**config.mk**
```make
export PLATFORM = asap7
export DESIGN_NAME = ysyx_22040237_issue_ctrl
export DESIGN_NICKNAME = d
export VERILOG_FILES = /design/src/rtl/ysyx_22040237_issue_ctrl.sv
export SDC_FILE = /design/constraint.sdc
export NUM_CORES = 1
export LEC_CHECK = 0
export BUFFER_PORTS_ARGS = -buffer_cell BUFx4_ASAP7_75t_R
export CAP_MARGIN = 40
export CORE_UTILIZATION = 50
export CORNER = TC
export DETAILED_ROUTE_END_ITERATION = 10
export GPL_TIMING_DRIVEN = 1
export HOLD_SLACK_MARGIN = 5.0
export PLACE_DENSITY = 0.7
export SYNTH_ARGS = -nofsm -noshare
export SYNTH_HDL_FRONTEND = slang
export SYNTH_SLANG_ARGS = --single-unit
```
**constraint.sdc**
```tcl
# times in ps, capacitances in fF
create_clock -name clk -period 790 [get_ports clk]
set_input_delay 118.5 -clock clk [delete_from_list [all_inputs] [get_ports clk]]
set_output_delay 118.5 -clock clk [all_outputs]
set_load 1 [all_outputs]
```
**src/rtl/ysyx_22040237_issue_ctrl.sv**
```systemverilog
// Issue scheduler between decode and EXU: register scoreboard for RAW/WAW hazards,
// in-flight cap, drain mode for ebreak/fence/halt, and a saturating stall counter.
module ysyx_22040237_issue_ctrl #(
    parameter int MAX_INFLIGHT = 4,
    parameter int PERF_W       = 32
) (
    input  logic              clk,
    input  logic              rst,
    input  logic              id_valid_i,
    output logic              id_ready_o,
    input  logic              rs1_read_en_i,
    input  logic [4:0]        rs1_idx_i,
    input  logic              rs2_read_en_i,
    input  logic [4:0]        rs2_idx_i,
    input  logic              rd_wr_en_i,
    input  logic [4:0]        rd_idx_i,
    input  logic              ex_ready_i,
    output logic              issue_valid_o,
    input  logic              retire_valid_i,
    input  logic              retire_rd_wen_i,
    input  logic [4:0]        retire_rd_idx_i,
    input  logic              drain_req_i,
    output logic              drained_o,
    output logic              stall_o,
    output logic [PERF_W-1:0] stall_cnt_o,
    output logic              err_o
);

    typedef enum logic [1:0] {
        S_RUN,
        S_STALL,
        S_DRAIN
    } state_t;

    localparam logic [2:0] MAX_CNT = 3'(MAX_INFLIGHT);

    state_t             r_state;
    state_t             w_stateNext;
    logic [31:0]        r_pending;
    logic [31:0]        w_pendingNext;
    logic [2:0]         r_inflight;
    logic [2:0]         w_inflightNext;
    logic [PERF_W-1:0]  r_stallCnt;
    logic               r_err;
    logic               w_hazard;
    logic               w_full;
    logic               w_fire;
    logic               w_retireErr;

    // Hazard check uses only the registered scoreboard, so a retire unblocks one cycle later.
    always_comb begin
        w_hazard = (rs1_read_en_i & r_pending[rs1_idx_i])
                 | (rs2_read_en_i & r_pending[rs2_idx_i])
                 | (rd_wr_en_i    & r_pending[rd_idx_i]);
        w_full        = (r_inflight == MAX_CNT);
        id_ready_o    = ex_ready_i & ~w_hazard & ~w_full & (r_state != S_DRAIN) & ~drain_req_i;
        w_fire        = id_valid_i & id_ready_o;
        issue_valid_o = w_fire;
        stall_o       = id_valid_i & ~id_ready_o;
        drained_o     = (r_state == S_DRAIN) & (r_inflight == 3'd0);
    end

    // Set after clear: a new writer issued alongside a retire to the same rd keeps the bit.
    always_comb begin
        w_pendingNext = r_pending;
        if (retire_valid_i & retire_rd_wen_i) begin
            w_pendingNext[retire_rd_idx_i] = 1'b0;
        end
        if (w_fire & rd_wr_en_i) begin
            w_pendingNext[rd_idx_i] = 1'b1;
        end
        w_pendingNext[0] = 1'b0;
    end

    always_comb begin
        w_inflightNext = r_inflight;
        w_retireErr    = retire_valid_i & (r_inflight == 3'd0);
        if (w_fire & ~retire_valid_i) begin
            w_inflightNext = r_inflight + 3'd1;
        end else if (~w_fire & retire_valid_i & (r_inflight != 3'd0)) begin
            w_inflightNext = r_inflight - 3'd1;
        end
    end

    always_comb begin
        w_stateNext = r_state;
        unique case (r_state)
            S_RUN: begin
                if (drain_req_i)                    w_stateNext = S_DRAIN;
                else if (id_valid_i & ~id_ready_o)  w_stateNext = S_STALL;
            end
            S_STALL: begin
                if (drain_req_i)                    w_stateNext = S_DRAIN;
                else if (id_ready_o | ~id_valid_i)  w_stateNext = S_RUN;
            end
            S_DRAIN: begin
                if ((r_inflight == 3'd0) & ~drain_req_i) w_stateNext = S_RUN;
            end
            default: w_stateNext = S_RUN;
        endcase
    end

    always_ff @(posedge clk) begin
        if (rst) begin
            r_state    <= S_RUN;
            r_pending  <= '0;
            r_inflight <= '0;
            r_stallCnt <= '0;
            r_err      <= 1'b0;
        end else begin
            r_state    <= w_stateNext;
            r_pending  <= w_pendingNext;
            r_inflight <= w_inflightNext;
            if (stall_o && (r_stallCnt != '1)) begin
                r_stallCnt <= r_stallCnt + 1'b1;
            end
            if (w_retireErr) begin
                r_err <= 1'b1;
            end
        end
    end

    assign stall_cnt_o = r_stallCnt;
    assign err_o       = r_err;

endmodule
```
# Word-level counts from Yosys, hierarchy flattened
# Cells that the tools add are included.
# W data, S select, Z words.
[totals] reg_bits=70 output_inout_bits=37 elab_cells=81
[op_classes] n_lt_le_gt_ge=6 addsub=3 n_bitwise=30 eq_ne=8 reduce_logical=8 mux=20
[op_table] cell="$mux W32" n=2
[op_table] cell="$add A32 B1 Y32 const B" n=1
[op_table] cell="$and A32 B32 Y32" n=1
[op_table] cell="$ne A32 B32 Y1 const B" n=1
[op_table] cell="$not A32 Y32" n=1
[op_table] cell="$or A32 B32 Y32" n=1
[op_table] cell="$lt A5 B6 Y1 const B" n=4
[op_table] cell="$and A1 B1 Y1" n=17
[op_table] cell="$bmux W1 S5" n=3
[op_table] cell="$demux W1 S5" n=2
[op_table] cell="$ge A5 B1 Y1 const B" n=2
[op_table] cell="$mux W2" n=5
[op_table] cell="$not A1 Y1" n=7
[op_table] cell="$mux W3" n=2
[op_table] cell="$ne A3 B3 Y1 const B" n=2
[op_table] cell="$pmux W2 S3" n=1
[op_table] cell="$mux W1" n=5
[op_table] cell="$add A3 B1 Y3 const B" n=1
[op_table] cell="$eq A3 B3 Y1 const B" n=1
[op_table] cell="$logic_and A1 B1 Y1" n=3
[op_table] cell="$logic_not A3 Y1" n=1
[op_table] cell="$or A1 B1 Y1" n=3
[op_table] cell="$reduce_and A3 Y1" n=1
[op_table] cell="$reduce_bool A3 Y1" n=1
[op_table] cell="other kinds (7)" n=7

# Logic depth before layout (Yosys ltp)
# Gate-level depths: netlist of the first run.
[logic_depth] word_depth=16 mapped_depth=13

# Worst setup path after synthesis of the first run
# No wires, ideal clock.
[synth_timing] path_kind="input to output" startpoint="in rd_idx_i[1]" endpoint="out stall_o" required_ps=671.5 path_stages=10 arrival_ps=402.6 path_slack_ps=268.9 path_cell_list="BUFx3 > BUFx4f > NOR2x1 > AO21x1 > AO32x1 > OR5x1 > OA31x2 > OR4x1 > BUFx2 > AND2x2"
[synth_via] elab_chain_len=11
[synth_lines] element="start: declaration" line="16" source="input logic [4:0] rd_idx_i,"
[synth_lines] element="$bmux W1 S5" line="54" source="| (rd_wr_en_i & r_pending[rd_idx_i]);"
[synth_lines] element="$mux W1 (implied by the code)" line="54"
[synth_lines] element="$and A1 B1 Y1" line="54"
[synth_lines] element="$or A1 B1 Y1" line="54"
[synth_lines] element="$not A1 Y1" line="56" source="id_ready_o = ex_ready_i & ~w_hazard & ~w_full & (r_state != S_DRAIN) & ~drain_req_i;"
[synth_lines] element="$and A1 B1 Y1 (4 in a row)" line="56"
[synth_lines] element="$not A1 Y1" line="59" source="stall_o = id_valid_i & ~id_ready_o;"
[synth_lines] element="$and A1 B1 Y1" line="59"
[synth_lines] element="end: declaration" line="24" source="output logic stall_o,"
# No other way between the ends. The select of a mux whose other input is x is not followed.

# Worst setup path in the final report of the first run
[layout_timing] startpoint="in rd_idx_i[0]" endpoint="out stall_o"
# Same word-level chain as after synthesis.

==> metrics, run 1 <==
Buffers on Ports=66; Num CTS Buffers=9; Post-Syn Area=68.48 um2; area grow syn2layout=12.56%; IO Count=between 60 and 70; largest net degree at the start of global routing=45; FP Rows=43; CP max stage cell=OR4x1; TritonCTS clock tree=done; drt total wl=~1500 um; Post-DP HPWL=1167 um; setup TNS=0 ps; Placed Instances=700; CTS H-Tree Depth=3; cell count after synthesis=just under 600; drt wl/cell=roughly 2.2 um; WS Path Type=in -> out; final hold vios=0; sequential share of power=0.431; NumNets Final=656; syn nets=615; PwrDens=around 3400 nW/um2; Core Util, Final=0.5692; Max-slew headroom=0.5285; r2r startpoint=stall_cnt_o[2]$_SDFFE_PP0P_; crit path DAT=~500 ps; clk slew on worst S/H paths=approximately 24 ps; Yosys top cell area share=0.2938; Post-synth ARST share=0; RSZ-0062 raised after global routing=no; Gate power share=0.221; R2R depth=8; Setup Buffers After CTS=0; Crit. End Element=primary output; initial drt markers=between 150 and 200; Worst setup SP type=input port; hold path cells=1; hold wc startpoint=stall_cnt_o[24]$_SDFFE_PP0P_; Top FF cell, synth=DFFHQNx1; Longest Clk Path Bufs=2; Crit. Startpoint=rd_idx_i[0]; #FFs+latches synth=69; Seq/Total Area, Yosys=0.2938; vias in the first global route=roughly 5100; Hold Path Class=reg -> reg; clk_skew=4.342 ps; die height=13.70 um; DP Area=approximately 75 um2; Synth Area per Inst=0.1173 um2; f_max=about 1.6 GHz; NetSw=between 70 and 80 uW; CP Data Required Time=672 ps; total gr overflow=0; crit path cell chain=BUFx4 > INVx1 > OA211x2 > OA21x2 > OR5x1 > OA31x2 > OR4x1 > AND2x2 > BUFx4; RePlAce Congestion=between 0.5 and 0.6; Total Power=about 260 uW; setup violators final=0; Final Slew Violations=0; Clock power frac=0.348; antenna viol nets, final=0; Final min period=~620 ps; Die ar.=approximately 190 um2; top cells by area, synth=DFFHQNx1 29%, OA211x2 7.5%, INVx1 5.8%; switching portion of total power=0.2860; post-route cell area=around 77 um2; status=complete, no violations; clk sinks=just under 70; vias per cell=just under 8; Worst IR Drop VDD=0.001555 V; Yosys warning count=1; # diodes=0; Via Count=between 5000 and 6000; gr usage total=0.1002; cell mode on critical path=BUFx4; leakage=71.65 nW; final worst-path cycle share=0.7871; CTS root buf=BUFx4; worst-margin pin slew=about 150 ps; first-pass detailed-route iteration total=4; count of different cell masters after synthesis=36; Synth area leader=DFFHQNx1; CP max stage delay=approximately 68 ps; fin cells=716; first-pass GRT wire length=around 2500 um; die width=13.70 um; internal power=186.4 uW; CP max FO=18; clock latency on the worst-skew pair=64 ps; Resize count post-CTS=0; Placeable Area=about 140 um2; hold_buf cts=0; share of layout cells above drive strength 1=0.3286; Starting Density=0.5057; max_cap viols=0; Residual DRC=0
==> critical path: cells and delay by family <==
kind	cells	cell delay [ps]
buffers and inverters	3	107
AND/OR/NAND/NOR	3	154
AO/OA/AOI/OAI	3	117
==> area by class of cell <==
type	count	area, um2
Clock inverter	3	0.2479
Tap cell	86	2.508
Timing Repair Buffer	67	6.823
Inverter	92	4.039
Clock buffer	13	1.983
Sequential cell	69	20.12
Multi-Input combinational cell	386	41.36
Fill cell	766	58.33
==> through the flow <==
step | setup WS, ps | hold WS (ps)
detailed placement | 175.3 | 58.51
floorplan | 268.9 | 54.54
global placement | 179.1 | 57.75
finish | 168.2 | 57.61
CTS | 174.7 | 58.21
global route | 161.2 | 59.49
==> power groups by stage <==
stage / sequential [mW] / combinational (mW) / clock (mW)
finish: 0.112 / 0.0578 / 0.0909
CTS: 0.112 / 0.0577 / 0.0913
detailed placement: 0.117 / 0.0575 / 0
floorplan: 0.116 / 0.0475 / 0
global route: 0.113 / 0.0605 / 0.0950
global placement: 0.117 / 0.0568 / 0
==> sequential cells by signal, summed over array words and instances (netlist names) <==
register	count
err_o	1
r_inflight	3
r_pending	31
r_state	2
stall_cnt_o	32
==> synthesized netlist by cell type (9+ instances only) <==
library cell	n
AND2x2	28
DFFHQNx1	69
INVx1	91
AOI21x1	28
AO21x1	37
OA21x2	30
NOR2x1	16
OR5x1	9
NAND2x1	40
OA211x2	44
AND3x1	23
BUFx2	29
OR4x1	17
OAI21x1	17
AND4x1	10
OR3x1	26
==> routing by layer <==
layer  global-route usage  vias to the layer above  routed length [um]
M4                0.01956                       56                 117
M1                      -                     2142                   -
M3                 0.2032                      328                 775
M5                0.03194                        0                  44
M7                      0                        -                   0
M6                      0                        0                   0
M2                 0.2313                     2973                 611
==> cells by family (layout without fill, tap and decap cells) <==
group / Yosys count / after routing / synth area share
AOI/OAI and AO/OA: 188 / 188 / 0.3196
DFF: 69 / 69 / 0.2938
and+or+nand+nor: 190 / 190 / 0.2651
buffers and inverters: 129 / 175 / 0.1022
adders and majority gates: 1 / 1 / 0.002981
xor gates and xnor gates: 7 / 7 / 0.01639
==> placed cells by master, fill, tap and decap left out, types with 5 or more instances in the layout <==
cell type,Yosys,routed
NOR3x1,6,6
AOI211x1,5,5
NOR2x1,16,16
OA211x2,44,44
AND4x1,10,10
OR5x1,9,9
AO22x1,8,8
OR3x1,26,26
DFFHQNx1,69,69
NAND2x1,40,40
OA21x2,30,30
XNOR2x2,7,7
BUFx4,0,75
AOI221x1,5,5
OR2x2,7,7
AND3x1,23,23
OAI21x1,17,17
AOI21x1,28,28
AND2x2,28,28
INVx1,91,91
AND5x1,6,6
AO21x1,37,37
OR4x1,17,17
==> final timing paths <==
kind	slack, ps	end
min reg2reg	58	stall_cnt_o[24]$_SDFFE_PP0P_
min	58	stall_cnt_o[24]$_SDFFE_PP0P_
max	168	stall_o
max reg2reg	261	stall_cnt_o[27]$_SDFFE_PP0P_
No activity file was read; power rests on OpenSTA's default activity.
==> inputs of run 2 (changes only) <==
- ABC_AREA: not set -> 1
- PLACE_DENSITY: 0.7 -> 0.69
- clock period: 790 -> 620 ps (I/O delays scaled with it)
==> run 2 against run 1 <==
Compared with the run above:
- clock skew grew 0.17 ps
- synthesized cell count grew 39%
- register-to-register slack lost 76 ps
- sequential power up 28%
- non-clock buffer count increased by 2
- die area grew 31%
- final area grew 30%
- setup slack worse by 97 ps
- wire length rose by 28%
- global-route usage is 0.22 points lower
- core utilization is 2.4 points lower
- first-iteration DRC count grew 25%
- largest cell class unchanged
- highest routed layer unchanged
==> metrics, run 2 <==
status=complete, no violations; vias per cell=7.184 (-6.5%); largest net degree at the start of global routing=68 (+51%); DP Area=98.09 um2 (+31%); Multi-input gate area=61.83 um2 (+49%); Synth Area per Inst=0.1150 um2 (-1.9%); Worst IR Drop VDD=0.001634 V (+5.1%); Buffers on Ports=66 (unchanged); setup ws final=71.13 ps (-97.04 ps); critical path's top delay family=buffers and inverters; setup violators final=0 (unchanged); max reg flops=32 (unchanged); max_cap viols=0 (unchanged); Synth area leader=DFFHQNx1; CP max stage cell=INVx1; post-route cell area=100.1 um2 (+30%); CTS root buf=BUFx4; Hold Path Class=reg -> reg; clock latency on the worst-skew pair=64 ps (about the same); clk sinks=69 (unchanged); TritonCTS clock tree=done; CP Data Required Time=527 ps (-144 ps); final worst-path cycle share=0.8853; Die ar.=245.1 um2 (+31%); worst-margin pin slew=244.7 ps (+93.79 ps); area grow syn2layout=7.364%; NumNets Final=880 (+34%); Starting Density=0.5076 (+0.001916); IO Count=67 (unchanged); Post-synth ARST share=0 (unchanged); clk_skew=4.513 ps (+0.1707 ps); vias in the first global route=6492 (+27%); Yosys top cell area share=0.2158 (-0.07804); antenna viol nets, final=0 (unchanged); die width=15.66 um (+14%); drt total wl=1975 um (+28%); first-pass detailed-route iteration total=4 (unchanged); clk slew on worst S/H paths=24 ps (about the same); Seq/Total Area, Yosys=0.2158 (-0.07804); final hold vios=0 (unchanged); M2 wire length=793 um (+30%); commonest non-fill, non-tap cell in the layout=INVx1; f_max=~1.8 GHz; setup TNS=0 ps (unchanged); top cells by count, synth=118 x INVx1, 116 x AOI21x1, 81 x NAND2x1; Placeable Area=183.7 um2 (+36%); Max-slew headroom=0.2355 (-0.2931); # diodes=0 (unchanged); initial drt markers=188 (+25%); first-pass GRT wire length=3133 um (+27%); Num CTS Buffers=9 (unchanged); CP max stage delay=73 ps (+5 ps); most common cell in the synthesized netlist=INVx1; buffer and inverter count on the worst path=5 (+2); top cells by area, synth=DFFHQNx1 22%, AOI21x1 15%, OAI21x1 9.6%; WHS=68.85 ps (+11.23 ps); CTS H-Tree Depth=3 (unchanged); RePlAce Congestion=0.5908 (+0.54%); WS Path Type=in -> out; Post-DP HPWL=1499 um (+29%); gr usage total=0.09806 (-0.002187); routed wl M4=149 um (+27%); Crit. End Element=primary output; die height=15.66 um (+14%); crit path cell chain=BUFx4 > INVx1 > AOI211x1 > NOR2x1 > INVx1 > NAND2x1 > AOI21x1 > AOI21x1 > AO21x2 > INVx5 > BUFx4; Post-Syn Area=93.25 um2 (+36%); Worst setup SP type=input port; Yosys warning count=1 (unchanged); share of layout cells above drive strength 1=0.1897 (-0.1389); pre-CTS setup slack=82.77 ps (-92.57 ps); Residual DRC=0 (unchanged); count of different cell masters after synthesis=35 (-2.8%); hold_buf cts=0 (unchanged); Top FF cell, synth=DFFHQNx1; PwrDens=3310 nW/um2 (-2.3%); RSZ-0062 raised after global routing=no; Final Slew Violations=0 (unchanged); drt wl/cell=2.070 um (-4.3%); total gr overflow=0 (unchanged); Final min period=between 500 and 600 ps; FP Rows=50 (+16%); leakage=89.79 nW (+25%); Via Count=6854 (+25%); #FFs+latches synth=69 (unchanged); syn nets=842 (+37%); Setup Buffers After CTS=0 (unchanged); crit path DAT=456 ps (-47 ps); CP max FO=23 (+5); Fill cells=1007 (+31%); commonest cells after routing, fill and taps aside=118 x INVx1, 116 x AOI21x1, 81 x NAND2x1; Longest Clk Path Bufs=2 (unchanged); Resize count post-CTS=0 (unchanged); cell count after synthesis=811 (+39%); total area of sequential cells=20.12 um2 (unchanged); M3 wire length=987 um (+27%); Total Power=331.4 uW (+27%)
## run 2: cell count changes in the layout (fill, tap and decap cells not counted), moves of 9 or more
cell,before,now
OA21x2,30,3
OR4x1,17,2
NOR2x1,16,57
NAND3x1,0,36
INVx2,1,12
AND2x2,28,13
XOR2x2,0,31
NAND2x1,40,81
AOI21x1,28,116
AND3x1,23,48
OA211x2,44,0
INVx1,91,118
OAI21x1,17,77
OR5x1,9,0
## run 2: cell type report
class	count	share of cell area
Multi-Input combinational cell	566	0.6176
Sequential cell	69	0.2010
Timing Repair Buffer	69	0.06990
Inverter	134	0.06218
Tap cell	100	0.02912
Clock buffer	13	0.01747
Clock inverter	3	0.002767
## run 2: path summary, 6_finish.rpt
path | from | endpoint | slack, ps | depth (start not counted)
hold / removal | r_pending[10]$_SDFF_PP0_ | r_pending[10]$_SDFF_PP0_ | 69 | 2
setup reg to reg | r_pending[7]$_SDFF_PP0_ | r_inflight[2]$_SDFFE_PP0P_ | 185 | 18
hold reg to reg | r_pending[10]$_SDFF_PP0_ | r_pending[10]$_SDFF_PP0_ | 69 | 2
setup / recovery | rs1_idx_i[0] | stall_o | 71 | 11
## run 2: cells by family after synthesis
group,Yosys count,share of synthesized area
flip-flops,69,0.2158
buffers and inverters,176,0.1213
AND/OR/NAND/NOR,288,0.3121
adder cells (fa/ha/maj),1,0.002189
AO/OA/AOI/OAI,246,0.2953
XOR/XNOR,31,0.05331
## run 2: routing by layer
layer / share of wire / vias to the layer above / global-route usage
M6: 0 / 0 / 0
M1: - / 2717 / -
M7: 0 / - / 0
M5: 0.023 / 0 / 0.02243
M2: 0.40 / 3761 / 0.2293
M3: 0.50 / 321 / 0.1977
M4: 0.075 / 55 / 0.02496
## run 2: worst reg2reg max path, stage delays in order (launching register included)
cell	delay (ps)
DFFHQNx1	75
INVx1	30
NAND2x1	19
INVx1	16
OAI21x1	12
AOI21x1	17
NOR2x1	16
NAND2x1	15
OAI21x1	15
OAI21x1	19
NOR3x2	29
NAND2x1	33
INVx1	19
FAx1	33
INVx1	19
AOI21x1	22
OAI21x1	14
NAND2x1	15
NOR2x1	13
## run 2: through the flow
step,util,instances
2_1_floorplan,-,811
3_3_place_gp,0.5340,938
3_5_place_dp,0.5340,938
4_1_cts,0.5450,954
5_1_grt,0.5450,954
6_report,0.5450,954
## run 2: power breakdown
group          switching (mW)  internal, mW  leakage, nW
logic                  0.0532        0.0286         72.0
clock network          0.0511        0.0559         2.63
registers             0.00517         0.137         15.1
==> inputs of run 3 (changes only) <==
- CORE_MARGIN: not set -> 2.5
==> run 3 against run 2 <==
Compared with the run above:
- cell count shrank 0.21%
- core utilization up 1.0 points
- final area fell by 0.16%
- register-to-register slack better by 5 ps
- critical path depth unchanged
- non-clock buffer count is the same
- sequential share of layout area barely moved
- first-iteration DRC count is 19% lower
- critical endpoint unchanged
- clock skew barely moved
- worst hold slack got worse by 1.8 ps
- sequential power about the same
- largest cell class unchanged
==> metrics, run 3 (synthesis gave the netlist of run 2 again) <==
max_cap viols=0 (unchanged); NumNets Final=880 (unchanged); Post-DP HPWL=1596 um (+6.5%); drt total wl=2112 um (+6.9%); commonest cells after routing, fill and taps aside=118 x INVx1, 116 x AOI21x1, 81 x NAND2x1; clk_skew=4.519 ps (+0.005800 ps); die width=18.66 um (+19%); leakage=89.60 nW (-0.21%); Buffers on Ports=66 (unchanged); final worst-path cycle share=0.8205 (-0.06476); area grow syn2layout=7.192%; CP Data Required Time=527 ps (about the same); # diodes=0 (unchanged); WHS=67.02 ps (-1.825 ps); crit path DAT=416 ps (-40 ps); Max-slew headroom=0.2035 (-0.03194); vias in the first global route=6407 (-1.3%); switching portion of total power=0.3406 (+0.01052); Setup Buffers After CTS=0 (unchanged); total gr overflow=0 (unchanged); worst-margin pin slew=254.9 ps (+10.22 ps); gr usage total=0.07306 (-0.02500); initial drt markers=153 (-19%); setup violators final=0 (unchanged); RePlAce Congestion=0.5736 (-2.9%); M4 usage=0.02775 (+0.002791); CP max stage cell=INVx1; Global Route M2 Usage=0.1569 (-0.07240); setup TNS=0 ps (unchanged); Final Slew Violations=0 (unchanged); CP max FO=20 (-13%); TritonCTS clock tree=done; Longest Clk Path Bufs=2 (unchanged); clk sinks=69 (unchanged); PwrDens=3295 nW/um2 (-0.45%); final hold vios=0 (unchanged); largest net degree at the start of global routing=68 (unchanged); f_max=1.966 GHz (+7.9%); Gate power share=0.250 (+0.003); Resize count post-CTS=0 (unchanged); Clock power frac=0.316 (-0.007); status=complete, no violations; Final min period=508.7 ps (-40.15 ps); first-pass detailed-route iteration total=4 (unchanged); die height=18.66 um (+19%); share of layout cells above drive strength 1=0.1897 (unchanged); commonest non-fill, non-tap cell in the layout=INVx1; internal power=217.1 uW (-2.2%); sequential share of power=0.433 (+0.003); M3 GRT Util=0.1451 (-0.05258); CTS root buf=BUFx4; NetSw=112.2 uW (+2.6%); clock latency on the worst-skew pair=64 ps (about the same); crit path cell chain=BUFx4 > INVx1 > AOI211x1 > NOR2x1 > INVx1 > NAND2x1 > AOI21x1 > AOI21x1 > AO21x2 > INVx5 > BUFx4; Residual DRC=0 (unchanged); Hold Path Class=reg -> reg; vias per cell=7.234 (+0.69%); FP Rows=49 (-2.0%); max reg flops=32 (unchanged); Starting Density=0.5180 (+0.01036); hold_buf cts=0 (unchanged); antenna viol nets, final=0 (unchanged); GR peak layer=M2; Worst IR Drop VDD=0.001256 V (-23%); Worst setup SP type=input port; Via Count=6887 (+0.48%); clk slew on worst S/H paths=24 ps (about the same); Fill cells=972 (-3.5%); Num CTS Buffers=9 (unchanged); WS Path Type=in -> out; first-pass GRT wire length=3278 um (+4.6%); RSZ-0062 raised after global routing=no; IO Count=67 (unchanged); Crit. End Element=primary output; CP max stage delay=75 ps (+2 ps); drt wl/cell=2.218 um (+7.2%); Die ar.=348.0 um2 (+42%); CTS H-Tree Depth=3 (unchanged); Placeable Area=180.0 um2 (-2.0%)
[run 3: cell types whose count changed in the layout (fill, tap and decap cells not counted)]
| cell | before | now |
|---|---|---|
| INVx5 | 4 | 2 |
| INVx6 | 0 | 2 |
| BUFx10 | 1 | 0 |
| BUFx2 | 1 | 2 |
[run 3: through the flow]
step | std cells | setup slack [ps] | instance area [um2] | util | power, mW
floorplan | 811 | 172.8 | 93.25 | - | 0.2204
global placement | 936 | 86.40 | 98.04 | 0.5445 | 0.2296
detailed placement | 936 | 76.17 | 98.04 | 0.5445 | 0.2308
CTS | 952 | 111.4 | 99.96 | 0.5552 | 0.3297
global route | 952 | 96.29 | 99.96 | 0.5552 | 0.3386
finish | 952 | 111.3 | 99.96 | 0.5552 | 0.3294
[run 3: power groups by stage]
stage                     Clock [mW]  Combinational, mW  Sequential [mW]
final                          0.104             0.0825            0.143
after global routing           0.109             0.0865            0.143
after detailed placement           0             0.0823            0.148
after CTS                      0.104             0.0825            0.143
after floorplan                    0             0.0726            0.148
after global placement             0             0.0812            0.148
[run 3: worst paths after layout]
path | startpoint | end | slack, ps | cells past startpoint
hold reg to reg | r_pending[14]$_SDFF_PP0_ | r_pending[14]$_SDFF_PP0_ | 67 | 2
setup reg to reg | stall_cnt_o[0]$_SDFFE_PP0P_ | stall_cnt_o[9]$_SDFFE_PP0P_ | 189 | 12
hold / removal | r_pending[14]$_SDFF_PP0_ | r_pending[14]$_SDFF_PP0_ | 67 | 2
setup / recovery | rs1_idx_i[0] | stall_o | 111 | 11
[run 3: critical path, delay by kind of cell]
family | cells | cell delay (ps)
AOI/OAI and AO/OA | 4 | 117
buffers and inverters | 5 | 161
and+or+nand+nor | 2 | 39
[run 3: area by class of cell]
class	instances	area, um2	share of cell area
sequential	69	20.12	0.2013
clock buffer	13	1.618	0.01619
tap	98	2.858	0.02859
timing repair buffer	69	6.998	0.07001
inverter	134	6.226	0.06228
clock inverter	3	0.3062	0.003063
multi-input combinational	566	61.83	0.6186
[run 3: layer usage]
| layer | vias up | wire length (um) | part of all wire |
|---|---|---|---|
| M1 | 2717 | - | - |
| M2 | 3772 | 796 | 0.38 |
| M3 | 338 | 1035 | 0.49 |
| M4 | 60 | 191 | 0.090 |
| M5 | 0 | 88 | 0.042 |
| M6 | 0 | 0 | 0 |
| M7 | - | 0 | 0 |
